==> src/rtl/fifo_burst_reader.sv <==
// fifo_burst_reader: read-side engine for the 8-bit synchronous FIFO.
// Pops bytes in bursts of BURST_LEN (or a shorter flush burst) and streams
// them out on a valid/ready port, marking the final byte with out_last.
// Optional feature macro: FIFO_BURST_READER_PARITY_EN adds out_parity.
//
// Handshake: a byte moves when out_valid & out_ready are both high at a
// rising edge; while out_valid is high and out_ready is low, out_data,
// out_last (and out_parity) are held unchanged; out_valid never drops
// before the byte is accepted.
//
// Buffering: slot 0 is the output register; slots 1..2 form the skid
// buffer. Pops are throttled on (skid occupancy + reads in flight) < 2,
// using registered state only, so out_ready never reaches r_enable
// combinationally while a full-rate stream still fits.
module fifo_burst_reader #(
  parameter int DATA_WIDTH = 8,
  parameter int BURST_LEN  = 16
) (
  input  logic                  clk,
  input  logic                  rst,
  input  logic [DATA_WIDTH-1:0] fifo_data,
  input  logic                  fifo_empty,
  input  logic [7:0]            fifo_count,
  output logic                  r_enable,
  input  logic                  flush,
  output logic [DATA_WIDTH-1:0] out_data,
  output logic                  out_valid,
  input  logic                  out_ready,
  output logic                  out_last,
  output logic                  busy,
`ifdef FIFO_BURST_READER_PARITY_EN
  output logic                  out_parity,
`endif
  output logic [1:0]            o_dbg_state
);

  localparam logic [7:0] LP_BURST = 8'(BURST_LEN);

  typedef enum logic [1:0] {
    S_IDLE  = 2'd0,
    S_BURST = 2'd1,
    S_DRAIN = 2'd2
  } state_t;

  state_t                r_state;
  state_t                w_state_nxt;
  logic [7:0]            r_rem;
  logic [7:0]            w_rem_nxt;
  logic                  w_pop;
  logic                  w_start;
  logic                  r_flush_pend;
  logic                  r_inflight;
  logic                  r_inflight_last;

  logic [DATA_WIDTH-1:0] r_slot_data [3];
  logic [DATA_WIDTH-1:0] w_data_nxt  [3];
  logic [2:0]            r_slot_last;
  logic [2:0]            w_last_nxt;
  logic [1:0]            r_cnt;
  logic [1:0]            w_cnt_mid;
  logic [1:0]            w_cnt_nxt;
  logic [1:0]            w_skid_occ;
  logic                  w_room;
  logic                  w_xfer;

`ifdef FIFO_BURST_READER_PARITY_EN
  logic [2:0]            r_slot_par;
  logic [2:0]            w_par_nxt;
`endif

  assign out_valid   = (r_cnt != 2'd0);
  assign out_data    = r_slot_data[0];
  assign out_last    = r_slot_last[0] & out_valid;
  assign w_xfer      = out_valid & out_ready;
  assign busy        = (r_state != S_IDLE);
  assign r_enable    = w_pop;
  assign o_dbg_state = r_state;
`ifdef FIFO_BURST_READER_PARITY_EN
  assign out_parity  = r_slot_par[0];
`endif

  // Bytes beyond the output register, plus the read still on its way.
  assign w_skid_occ = (r_cnt > 2'd1) ? (r_cnt - 2'd1) : 2'd0;
  assign w_room     = ((w_skid_occ + {1'b0, r_inflight}) < 2'd2);

  // Burst FSM: next state, remaining-byte count and the pop strobe.
  always_comb begin
    w_state_nxt = r_state;
    w_rem_nxt   = r_rem;
    w_pop       = 1'b0;
    w_start     = 1'b0;
    case (r_state)
      S_IDLE: begin
        if (fifo_count >= LP_BURST) begin
          w_start     = 1'b1;
          w_rem_nxt   = LP_BURST;
          w_state_nxt = S_BURST;
        end else if (r_flush_pend && (fifo_count != 8'd0)) begin
          w_start     = 1'b1;
          w_rem_nxt   = fifo_count;
          w_state_nxt = S_BURST;
        end
      end
      S_BURST: begin
        if ((r_rem != 8'd0) && !fifo_empty && w_room) begin
          w_pop     = 1'b1;
          w_rem_nxt = r_rem - 8'd1;
          if (r_rem == 8'd1) begin
            w_state_nxt = S_DRAIN;
          end
        end
      end
      S_DRAIN: begin
        if ((r_cnt == 2'd0) && !r_inflight) begin
          w_state_nxt = S_IDLE;
        end
      end
      default: begin
        w_state_nxt = S_IDLE;
      end
    endcase
  end

  // State, remaining count, flush request and in-flight read tracking.
  always_ff @(posedge clk or posedge rst) begin
    if (rst) begin
      r_state         <= S_IDLE;
      r_rem           <= 8'd0;
      r_flush_pend    <= 1'b0;
      r_inflight      <= 1'b0;
      r_inflight_last <= 1'b0;
    end else begin
      r_state         <= w_state_nxt;
      r_rem           <= w_rem_nxt;
      r_inflight      <= w_pop;
      r_inflight_last <= w_pop && (r_rem == 8'd1);
      // A new flush wins over the clear so a request arriving on the
      // cycle a burst starts is still served at the following IDLE.
      if (flush && (fifo_count != 8'd0)) begin
        r_flush_pend <= 1'b1;
      end else if (w_start) begin
        r_flush_pend <= 1'b0;
      end
    end
  end

  // Slot queue update: shift out on transfer, append the arriving byte.
  always_comb begin
    w_data_nxt = r_slot_data;
    w_last_nxt = r_slot_last;
    w_cnt_mid  = r_cnt;
`ifdef FIFO_BURST_READER_PARITY_EN
    w_par_nxt  = r_slot_par;
`endif
    if (w_xfer) begin
      w_data_nxt[0] = r_slot_data[1];
      w_data_nxt[1] = r_slot_data[2];
      w_last_nxt    = {1'b0, r_slot_last[2:1]};
      w_cnt_mid     = r_cnt - 2'd1;
`ifdef FIFO_BURST_READER_PARITY_EN
      w_par_nxt     = {1'b0, r_slot_par[2:1]};
`endif
    end
    w_cnt_nxt = w_cnt_mid;
    if (r_inflight) begin
      case (w_cnt_mid)
        2'd0: begin
          w_data_nxt[0] = fifo_data;
          w_last_nxt[0] = r_inflight_last;
`ifdef FIFO_BURST_READER_PARITY_EN
          w_par_nxt[0]  = ^fifo_data;
`endif
        end
        2'd1: begin
          w_data_nxt[1] = fifo_data;
          w_last_nxt[1] = r_inflight_last;
`ifdef FIFO_BURST_READER_PARITY_EN
          w_par_nxt[1]  = ^fifo_data;
`endif
        end
        default: begin
          w_data_nxt[2] = fifo_data;
          w_last_nxt[2] = r_inflight_last;
`ifdef FIFO_BURST_READER_PARITY_EN
          w_par_nxt[2]  = ^fifo_data;
`endif
        end
      endcase
      w_cnt_nxt = w_cnt_mid + 2'd1;
    end
  end

  // Slot registers; reset drops every buffered byte.
  always_ff @(posedge clk or posedge rst) begin
    if (rst) begin
      for (int i = 0; i < 3; i++) begin
        r_slot_data[i] <= '0;
      end
      r_slot_last <= 3'b000;
      r_cnt       <= 2'd0;
`ifdef FIFO_BURST_READER_PARITY_EN
      r_slot_par  <= 3'b000;
`endif
    end else begin
      r_slot_data <= w_data_nxt;
      r_slot_last <= w_last_nxt;
      r_cnt       <= w_cnt_nxt;
`ifdef FIFO_BURST_READER_PARITY_EN
      r_slot_par  <= w_par_nxt;
`endif
    end
  end

endmodule

==> config.mk <==
export PLATFORM = asap7
export DESIGN_NAME = fifo_burst_reader
export DESIGN_NICKNAME = d
export VERILOG_FILES = /design/src/rtl/fifo_burst_reader.sv
export SDC_FILE = /design/constraint.sdc
export NUM_CORES = 1
export LEC_CHECK = 0
export ABC_AREA = 1
export BUFFER_PORTS_ARGS = -buffer_cell BUFx2_ASAP7_75t_R
export CAP_MARGIN = 5
export CORE_ASPECT_RATIO = 0.9
export CORE_UTILIZATION = 30
export CORNER = WC
export DETAILED_ROUTE_END_ITERATION = 7
export PLACE_DENSITY = 0.56
export SKIP_CTS_REPAIR_TIMING = 1
export SLEW_MARGIN = 5
export SYNTH_ARGS = -nofsm -noshare
export SYNTH_HDL_FRONTEND = slang
export SYNTH_SLANG_ARGS = --single-unit
==> constraint.sdc <==
# times in ps, capacitances in fF
create_clock -name clk -period 940 [get_ports clk]
set_clock_uncertainty 10 [all_clocks]
set_input_delay 94 -clock clk [delete_from_list [all_inputs] [get_ports clk]]
set_output_delay 94 -clock clk [all_outputs]
set_load 2 [all_outputs]
==> flow_metrics.py, run 1 <==
metrics = {
    "timing": {
        "worstMarginPinSlew_ps": 203,
        "rsz0062_at_grt": "no",
        "tns_ps": 0,
        "finalCritPeriodShare_pct": 57.4,
        "fmax_mhz": 1850,
        "finalHoldViolCount": 0,
        "max_slew_margin_pct": 36.5,
        "setup_viol": 0,
        "slew_violations": 0,
        "layout_min_cycle_time_ps": 539,
    },
    "power_and_ir_drop": {
        "peakVddDrop_mv": 0.982,
        "power.total_uw": 243,
        "p_leak_nw": 421,
        "p_per_area_nw_per_um2": 5110,
    },
    "hold_path": {
        "hold_class": "input port to async pin",
    },
    "logic_synthesis": {
        "ys_ff_latch": 42,
        "synthCells": 317,
        "yosys_warnings": 1,
        "ys_seq_area_share_pct": 38.1,
        "syn_avg_cell_area_sq_um": 0.132,
        "yosysUniqueCellTypes": 30,
        "syn-cell-area_sq_um": 41.8,
    },
    "outcome": {
        "status": "complete, no violations",
    },
    "worst_setup_path": {
        "critical_path_arrival_ps": 435,
        "cp-start-kind": "flip-flop",
        "r2r_slack_ps": 450,
        "reg2regPathDepth": 7,
        "worstSetupPathType": "flip-flop to primary output",
        "reg2reg_from": "r_cnt[0]$_DFF_PP0_",
        "crit_fanout": 9,
        "crit_required_ps": 836,
        "r2r_end": "r_slot_last[1]$_DFF_PP0_",
        "endpoint_kind": "primary output",
    },
    "clock_tree": {
        "cts_tree": "done",
        "clock_sinks": 42,
        "clk_pin_slew_ps": 41,
        "cts_max_level": 2,
        "clkLatencyLatePin_ps": 84,
        "cts_buffers": 5,
        "cts_max_path_buffers": 2,
        "root_buffer": "BUFx4",
    },
    "grt": {
        "grt_max_degree": 30,
        "first_global_vias": 2533,
        "grt.overflow.total": 0,
        "grt_first_pass_wirelength_um": 1220,
        "gr-usage-all-layers_pct": 4.96,
    },
    "routing": {
        "postRouteAntennaNets": 0,
        "vias": 2674,
        "drc": 0,
        "drt-wirelength-per-cell_um": 1.61,
        "viasPerCell": 5.74,
        "dr.pass1.iters": 2,
        "drt_iter0_markers": 11,
        "drt_wl_total_um": 748,
    },
    "floorplanning": {
        "die_area_sq_um": 190,
        "start_util_pct": 30.5,
        "num_rows": 41,
        "core_sq_um": 137,
        "die_w_um": 14.4,
        "die_y_um": 13.2,
        "boundaryPins": 35,
    },
    "layout": {
        "drive_above_1_share_pct": 21.6,
        "nets": 404,
        "diodes": 0,
        "layout_commonest_cell": "INVx1",
        "final_cell_mix": "INVx1 (49), NAND2x1 (43), DFFASRHQNx1 (42), TIEHIx1 (42), NOR2x1 (39)",
        "area_delta_synth_final_pct": 13.9,
    },
    "place": {
        "portBuffers": 34,
        "globalplace.congestion": 0.529,
        "dp_hpwl_um": 586,
    },
    "run": {
        "cap_violations": 0,
    },
}
[per-layer routing]
metal  vias to the layer above  track usage, %  wire [um]
M7                           -               0          0
M6                           0               0          0
M5                           0            1.09         14
M4                          18            2.09         59
M3                          82            9.49        357
M2                        1499            11.7        317
M1                        1075               -          -
[sequential cells by signal, indices dropped and copies added (netlist names)]
register / count
r_slot_data: 16
r_flush_pend: 1
o_dbg_state: 2
out_data: 8
r_inflight: 1
r_slot_last: 3
r_cnt: 2
r_rem: 8
r_inflight_last: 1
[worst max path at each step]
stage,from,endpoint
6_report,r_rem[0]$_DFFE_PP0P_,r_enable
2_1_floorplan,r_rem[0]$_DFFE_PP0P_,r_enable
3_3_place_gp,out_ready,r_slot_data[8]$_DFF_PP0_
3_5_place_dp,out_ready,r_slot_last[1]$_DFF_PP0_
5_1_grt,r_rem[0]$_DFFE_PP0P_,r_enable
4_1_cts,r_rem[0]$_DFFE_PP0P_,r_enable
[power by group]
group	leakage, nW	internal (mW)	switching (mW)
Sequential	91.9	0.0609	0.0147
Clock	15.7	0.0120	0.0152
Combinational	313	0.0524	0.0874
Total	421	0.125	0.117
[synth_stat cells]
cell / number / share of area, %
INVx5: 1 / 0.24
BUFx2: 11 / 1.9
XNOR2x2: 1 / 0.38
INVx4: 1 / 0.21
XOR2x2: 1 / 0.38
NAND3x2: 1 / 0.70
AND2x2: 9 / 1.9
AND3x1: 10 / 2.1
AO21x1: 14 / 2.9
BUFx3: 3 / 0.63
DFFASRHQNx1: 42 / 38
NAND2x1: 43 / 9.0
TIEHIx1: 1 / 0.10
INVx1: 50 / 5.2
INVx2: 1 / 0.14
AOI21x1: 9 / 2.5
BUFx6f: 2 / 0.70
NOR3x1: 10 / 3.8
AO21x2: 1 / 0.24
BUFx12f: 2 / 1.3
BUFx4f: 1 / 0.28
OAI21x1: 27 / 7.5
INVx3: 2 / 0.35
AOI22x1: 9 / 3.1
NOR2x2: 3 / 1.0
OA21x2: 12 / 2.9
NOR2x1: 39 / 8.2
NAND3x1: 5 / 1.9
NAND2x2: 4 / 1.4
OAI22x1: 2 / 0.70
[metrics by stage]
step	hold WS, ps	cells	util, %	area (sq um)	setup slack, ps
after floorplan	69.2	358	-	43.6	563
after global placement	72.2	458	34.1	46.7	437
after detailed placement	72.8	458	34.1	46.7	428
after CTS	11.7	466	34.8	47.6	397
after global routing	12.9	466	34.8	47.6	384
final	13.2	466	34.8	47.6	401
[logic make-up after synthesis]
logic type | Yosys count | synth area share (%)
XOR/XNOR | 2 | 0.768
AO/OA/AOI/OAI | 74 | 20.0
other | 1 | 0.105
AND/OR/NAND/NOR | 124 | 30.1
flip-flops | 42 | 38.1
buffers and inverters | 74 | 11.0
[worst max-delay path, stage by stage (launching register included)]
cell and delay [ps]:
DFFASRHQNx1 133, AND2x2 60, NAND2x1 31, OAI21x1 25, NOR2x2 48, BUFx2 50
[layout make-up]
cell class | count | area (sq um)
Sequential cell | 42 | 15.9
Inverter | 55 | 2.60
Multi-Input combinational cell | 200 | 21.2
Timing Repair Buffer | 37 | 2.70
Fill cell | 690 | 89.3
Tap cell | 82 | 2.39
Clock inverter | 2 | 0.190
Clock buffer | 6 | 0.714
Tie cell | 42 | 1.84
Power figures use the tool's default switching activity.
==> inputs of run 2 (changes only) <==
==> constraint.sdc (replaced) <==
# times in ps, capacitances in fF
create_clock -name clk -period 548 [get_ports clk]
set_clock_uncertainty 10 [all_clocks]
set_input_delay 54.8 -clock clk [delete_from_list [all_inputs] [get_ports clk]]
set_output_delay 54.8 -clock clk [all_outputs]
set_load 2 [all_outputs]
==> flow_metrics.py, run 2 (synthesized netlist as in run 1, its figures left out) <==
metrics = {
    "outcome": {
        "status": "complete, no violations",
    },
    "layout": {
        "area_delta_synth_final_pct": 15.5,
        "multi_input_area_sq_um": 21.2,
        "largest_reg_flops": 16,
        "nets": 413,
        "layout_commonest_cell": "INVx1",
        "final-seq-area_sq_um": 15.9,
        "drive_above_1_share_pct": 23.4,
        "n_fill_cell": 675,
        "regMostFlops": "r_slot_data",
        "diodes": 0,
        "final_util_pct": 35.2,
        "final_cell_mix": "INVx1 (49), BUFx2 (45), NAND2x1 (43), DFFASRHQNx1 (42), TIEHIx1 (42)",
    },
    "routing": {
        "postRouteAntennaNets": 0,
        "vias": 2720,
        "wl_m4_um": 53,
        "wl_m2_um": 323,
        "drc": 0,
        "wl_m3_um": 368,
        "drt_iter0_markers": 40,
        "drt_wl_total_um": 760,
        "drt-wirelength-per-cell_um": 1.60,
        "dr.pass1.iters": 3,
        "viasPerCell": 5.73,
    },
    "run": {
        "cap_violations": 0,
    },
    "clock_tree": {
        "clock_sinks": 42,
        "cts_max_level": 2,
        "cts_buffers": 5,
        "cts_max_path_buffers": 2,
        "clk_pin_slew_ps": 41,
        "cts_tree": "done",
        "clkLatencyLatePin_ps": 84,
        "root_buffer": "BUFx4",
    },
    "power_and_ir_drop": {
        "peakVddDrop_mv": 1.56,
        "power.total_uw": 418,
        "p_per_area_nw_per_um2": 8670,
        "p_leak_nw": 430,
    },
    "floorplanning": {
        "num_rows": 41,
        "start_util_pct": 30.5,
        "die_w_um": 14.4,
        "core_sq_um": 137,
        "die_y_um": 13.2,
        "boundaryPins": 35,
        "die_area_sq_um": 190,
    },
    "timing": {
        "slew_violations": 0,
        "fmax_mhz": 2000,
        "tns_ps": 0,
        "finalHoldViolCount": 0,
        "max_slew_margin_pct": 28.9,
        "rsz0062_at_grt": "no",
        "setup_ws_ps": 48.6,
        "worstMarginPinSlew_ps": 228,
        "setup_viol": 0,
        "layout_min_cycle_time_ps": 499,
        "finalCritPeriodShare_pct": 91.1,
    },
    "worst_setup_path": {
        "endpoint": "r_enable",
        "endpoint_kind": "primary output",
        "crit_required_ps": 483,
        "critical_path_arrival_ps": 435,
        "r2r_end": "r_slot_data[7]$_DFFE_PP0P_",
        "cp-start-kind": "flip-flop",
        "crit_fanout": 9,
        "crit_start": "r_rem[0]$_DFFE_PP0P_",
        "reg2reg_from": "r_cnt[1]$_DFF_PP0_",
        "reg2regPathDepth": 5,
        "worstSetupPathType": "flip-flop to primary output",
        "r2r_slack_ps": 96,
    },
    "grt": {
        "grt_max_degree": 34,
        "grt_first_pass_wirelength_um": 1270,
        "grt.overflow.total": 0,
        "gr-usage-all-layers_pct": 5.16,
        "first_global_vias": 2622,
    },
    "hold_path": {
        "hold_class": "input port to flip-flop",
    },
    "place": {
        "portBuffers": 34,
        "place_ws_ps": 98.0,
        "globalplace.congestion": 0.547,
        "dp_hpwl_um": 585,
    },
}
run 2: cell type report:
cell class	instances	share of cell area, %
multi-input cells	200	44.0
flip-flops and latches	42	33.0
repair buffers	46	6.98
inverters	55	5.38
well taps	82	4.96
tie cells	42	3.81
clock buffers	6	1.48
clock inverters	2	0.393
run 2: worst min path at each step:
stage | startpoint | slack (ps) | cells after the start | endpoint
after global placement | out_data[0]$_DFF_PP0_ | 72 | 1 | out_data[0]$_DFF_PP0_
after detailed placement | out_data[7]$_DFF_PP0_ | 73 | 1 | out_data[7]$_DFF_PP0_
after CTS | fifo_data[4] | -16 | 3 | out_data[4]$_DFF_PP0_
after floorplan | fifo_data[0] | 50 | 2 | out_data[0]$_DFF_PP0_
final | flush | 3 | 3 | r_flush_pend$_DFFE_PP0P_
after global routing | flush | 0.02 | 3 | r_flush_pend$_DFFE_PP0P_
run 2: power breakdown:
| group | leakage (nW) | switching [mW] | internal, mW | total, mW |
|---|---|---|---|---|
| clock network | 15.7 | 0.0261 | 0.0206 | 0.0467 |
| logic | 322 | 0.150 | 0.0912 | 0.242 |
| registers | 91.9 | 0.0253 | 0.104 | 0.130 |
run 2: critical path, cell delays in order, from the launching register on:
cell and delay [ps]:
DFFASRHQNx1 132, AND2x2 60, NAND2x1 31, OAI21x1 25
NOR2x2 49, BUFx2 50
run 2: stage by stage:
stage	hold slack, ps	area (sq um)	std cells
2_1_floorplan	50.5	43.6	358
3_3_place_gp	72.2	46.8	459
3_5_place_dp	72.7	46.8	459
4_1_cts	-16.0	47.7	467
5_1_grt	0.0161	48.2	475
6_report	3.24	48.2	475
run 2: layer usage:
layer / global-route usage [%] / share of wire, % / up-vias
M7: 0 / 0 / -
M5: 1.16 / 1.8 / 0
M2: 12.2 / 43 / 1527
M4: 2.07 / 7.0 / 17
M6: 0 / 0 / 0
M1: - / - / 1093
M3: 9.87 / 48 / 83
==> inputs of run 3 (changes only) <==
--- a/config.mk
+++ b/config.mk
@@ -9,10 +9,10 @@
 export BUFFER_PORTS_ARGS = -buffer_cell BUFx2_ASAP7_75t_R
 export CAP_MARGIN = 5
 export CORE_ASPECT_RATIO = 0.9
-export CORE_UTILIZATION = 30
+export CORE_UTILIZATION = 55
 export CORNER = WC
 export DETAILED_ROUTE_END_ITERATION = 7
-export PLACE_DENSITY = 0.56
+export PLACE_DENSITY = 0.85
 export SKIP_CTS_REPAIR_TIMING = 1
 export SLEW_MARGIN = 5
 export SYNTH_ARGS = -nofsm -noshare
==> constraint.sdc (replaced) <==
# times in ps, capacitances in fF
create_clock -name clk -period 460 [get_ports clk]
set_clock_uncertainty 10 [all_clocks]
set_input_delay 46 -clock clk [delete_from_list [all_inputs] [get_ports clk]]
set_output_delay 46 -clock clk [all_outputs]
set_load 2 [all_outputs]
==> flow_metrics.py, run 3 (synthesized netlist as in run 1, its figures left out) <==
metrics = {
    "layout": {
        "n_fill_cell": 372,
        "diodes": 0,
        "largest_reg_flops": 16,
        "fin_area_sq_um": 49.7,
        "final_cell_mix": "BUFx2 (79), INVx1 (49), NAND2x1 (43), DFFASRHQNx1 (42), TIEHIx1 (42)",
        "drive_above_1_share_pct": 29.2,
        "final_util_pct": 67.3,
        "regMostFlops": "r_slot_data",
        "area_delta_synth_final_pct": 19.1,
        "layout_commonest_cell": "BUFx2",
        "nets": 445,
    },
    "power_and_ir_drop": {
        "switching_power_uw": 249,
        "pwr-share-clk_pct": 8.0,
        "p_seq_share_pct": 29.3,
        "p_sw_share_pct": 48.6,
        "p_leak_nw": 461,
        "p_per_area_nw_per_um2": 10300,
        "peakVddDrop_mv": 3.54,
        "p_int_uw": 263,
        "combPwrFrac_pct": 62.7,
    },
    "floorplanning": {
        "die_area_sq_um": 115,
        "start_util_pct": 56.5,
        "num_rows": 30,
        "core_sq_um": 73.9,
        "boundaryPins": 35,
        "die_y_um": 10.3,
        "die_w_um": 11.2,
    },
    "grt": {
        "use_m3_pct": 15.5,
        "grt_max_degree": 30,
        "m4_usage_pct": 2.54,
        "busiest_layer": "M2",
        "m2_usage_pct": 19.4,
        "gr-usage-all-layers_pct": 8.10,
        "grt.overflow.total": 0,
        "first_global_vias": 2595,
        "grt_first_pass_wirelength_um": 1210,
    },
    "clock_tree": {
        "cts_buffers": 5,
        "root_buffer": "BUFx2",
        "clk_pin_slew_ps": 63,
        "clock_sinks": 42,
        "cts_max_path_buffers": 2,
        "cts_tree": "done",
        "cts_max_level": 2,
        "clkLatencyLatePin_ps": 84,
    },
    "timing": {
        "timing.hold.ws_ps": 1.47,
        "fmax_mhz": 2230,
        "layout_min_cycle_time_ps": 449,
        "max_slew_margin_pct": 37.1,
        "finalCritPeriodShare_pct": 97.6,
        "worstMarginPinSlew_ps": 201,
        "slew_violations": 0,
        "setup_viol": 0,
        "finalHoldViolCount": 0,
    },
    "worst_setup_path": {
        "cp-start-kind": "flip-flop",
        "worstSetupPathType": "flip-flop to primary output",
        "cp_top_family": "flip-flops",
        "cp_num_buf_inv": 1,
        "critical_path_arrival_ps": 393,
        "endpoint_kind": "primary output",
        "crit_required_ps": 404,
        "r2r_end": "r_slot_data[13]$_DFF_PP0_",
        "crit_start": "r_rem[0]$_DFFE_PP0P_",
        "path_depth": 5,
        "crit_fanout": 7,
        "crit_slowest_cell": "DFFASRHQNx1",
        "reg2reg_from": "r_cnt[0]$_DFF_PP0_",
        "endpoint": "r_enable",
        "reg2regPathDepth": 8,
        "cp_slowest_stage_delay_ps": 133,
        "r2r_slack_ps": 23,
        "path_cells": "AND2x4 > NAND2x1 > OAI21x1 > NOR2x2 > BUFx3",
    },
    "routing": {
        "postRouteAntennaNets": 0,
        "drc": 0,
        "vias": 2999,
        "viasPerCell": 6.18,
        "dr.pass1.iters": 4,
        "drt_iter0_markers": 58,
        "drt_wl_total_um": 794,
        "drt-wirelength-per-cell_um": 1.64,
    },
    "place": {
        "globalplace.congestion": 0.546,
        "dp_hpwl_um": 570,
        "portBuffers": 34,
        "post_dp_cell_area_sq_um": 46.4,
    },
    "outcome": {
        "status": "complete, no violations",
    },
    "run": {
        "cap_violations": 0,
    },
    "hold_path": {
        "hold_class": "input port to flip-flop",
    },
}
## run 3: power by group through the flow
stage	Sequential, mW	Clock (mW)	Combinational, mW
after detailed placement	0.157	0	0.294
after CTS	0.155	0.0409	0.295
after floorplan	0.154	0	0.270
final	0.150	0.0409	0.321
after global placement	0.157	0	0.289
after global routing	0.152	0.0431	0.338
## run 3: routing by layer
metal | wire length [um] | up-vias
M1 | - | 1157
M6 | 0 | 0
M5 | 21 | 0
M4 | 93 | 27
M7 | 0 | -
M3 | 401 | 197
M2 | 278 | 1618
## run 3: through the flow
| step | std cells | TNS [ps] | setup WS (ps) | power, mW |
|---|---|---|---|---|
| 5_1_grt | 485 | -1.89 | -1.89 | 0.534 |
| 4_1_cts | 449 | -41.5 | -41.5 | 0.491 |
| 3_3_place_gp | 441 | 0 | 48.9 | 0.446 |
| 2_1_floorplan | 358 | 0 | 83.9 | 0.424 |
| 6_report | 485 | 0 | 11.0 | 0.513 |
| 3_5_place_dp | 441 | 0 | 35.8 | 0.452 |
## run 3: layout make-up
class	instances	area, sq um	share of cell area [%]
multi-input cells	200	21.3	42.8
clock inverters	2	0.160	0.322
tie cells	42	1.84	3.69
well taps	60	1.75	3.52
clock buffers	6	0.437	0.879
inverters	55	2.60	5.22
flip-flops and latches	42	15.9	32.0
repair buffers	78	5.76	11.6
## run 3: worst min-delay path by stage
stage	from	depth (start not counted)	to	slack, ps
floorplan	fifo_data[0]	2	out_data[0]$_DFF_PP0_	42
global placement	out_data[5]$_DFF_PP0_	1	out_data[5]$_DFF_PP0_	72
detailed placement	out_data[0]$_DFF_PP0_	1	out_data[0]$_DFF_PP0_	73
CTS	fifo_data[5]	3	out_data[5]$_DFF_PP0_	-28
global route	fifo_count[2]	5	r_rem[2]$_DFFE_PP0P_	-0.6
finish	fifo_count[2]	5	r_rem[2]$_DFFE_PP0P_	1
## run 3: tightest hold or removal path: cells and delay by family
family	cells	cell delay, ps
compound gates	2	29
simple gates	2	30
buf+inv	1	26
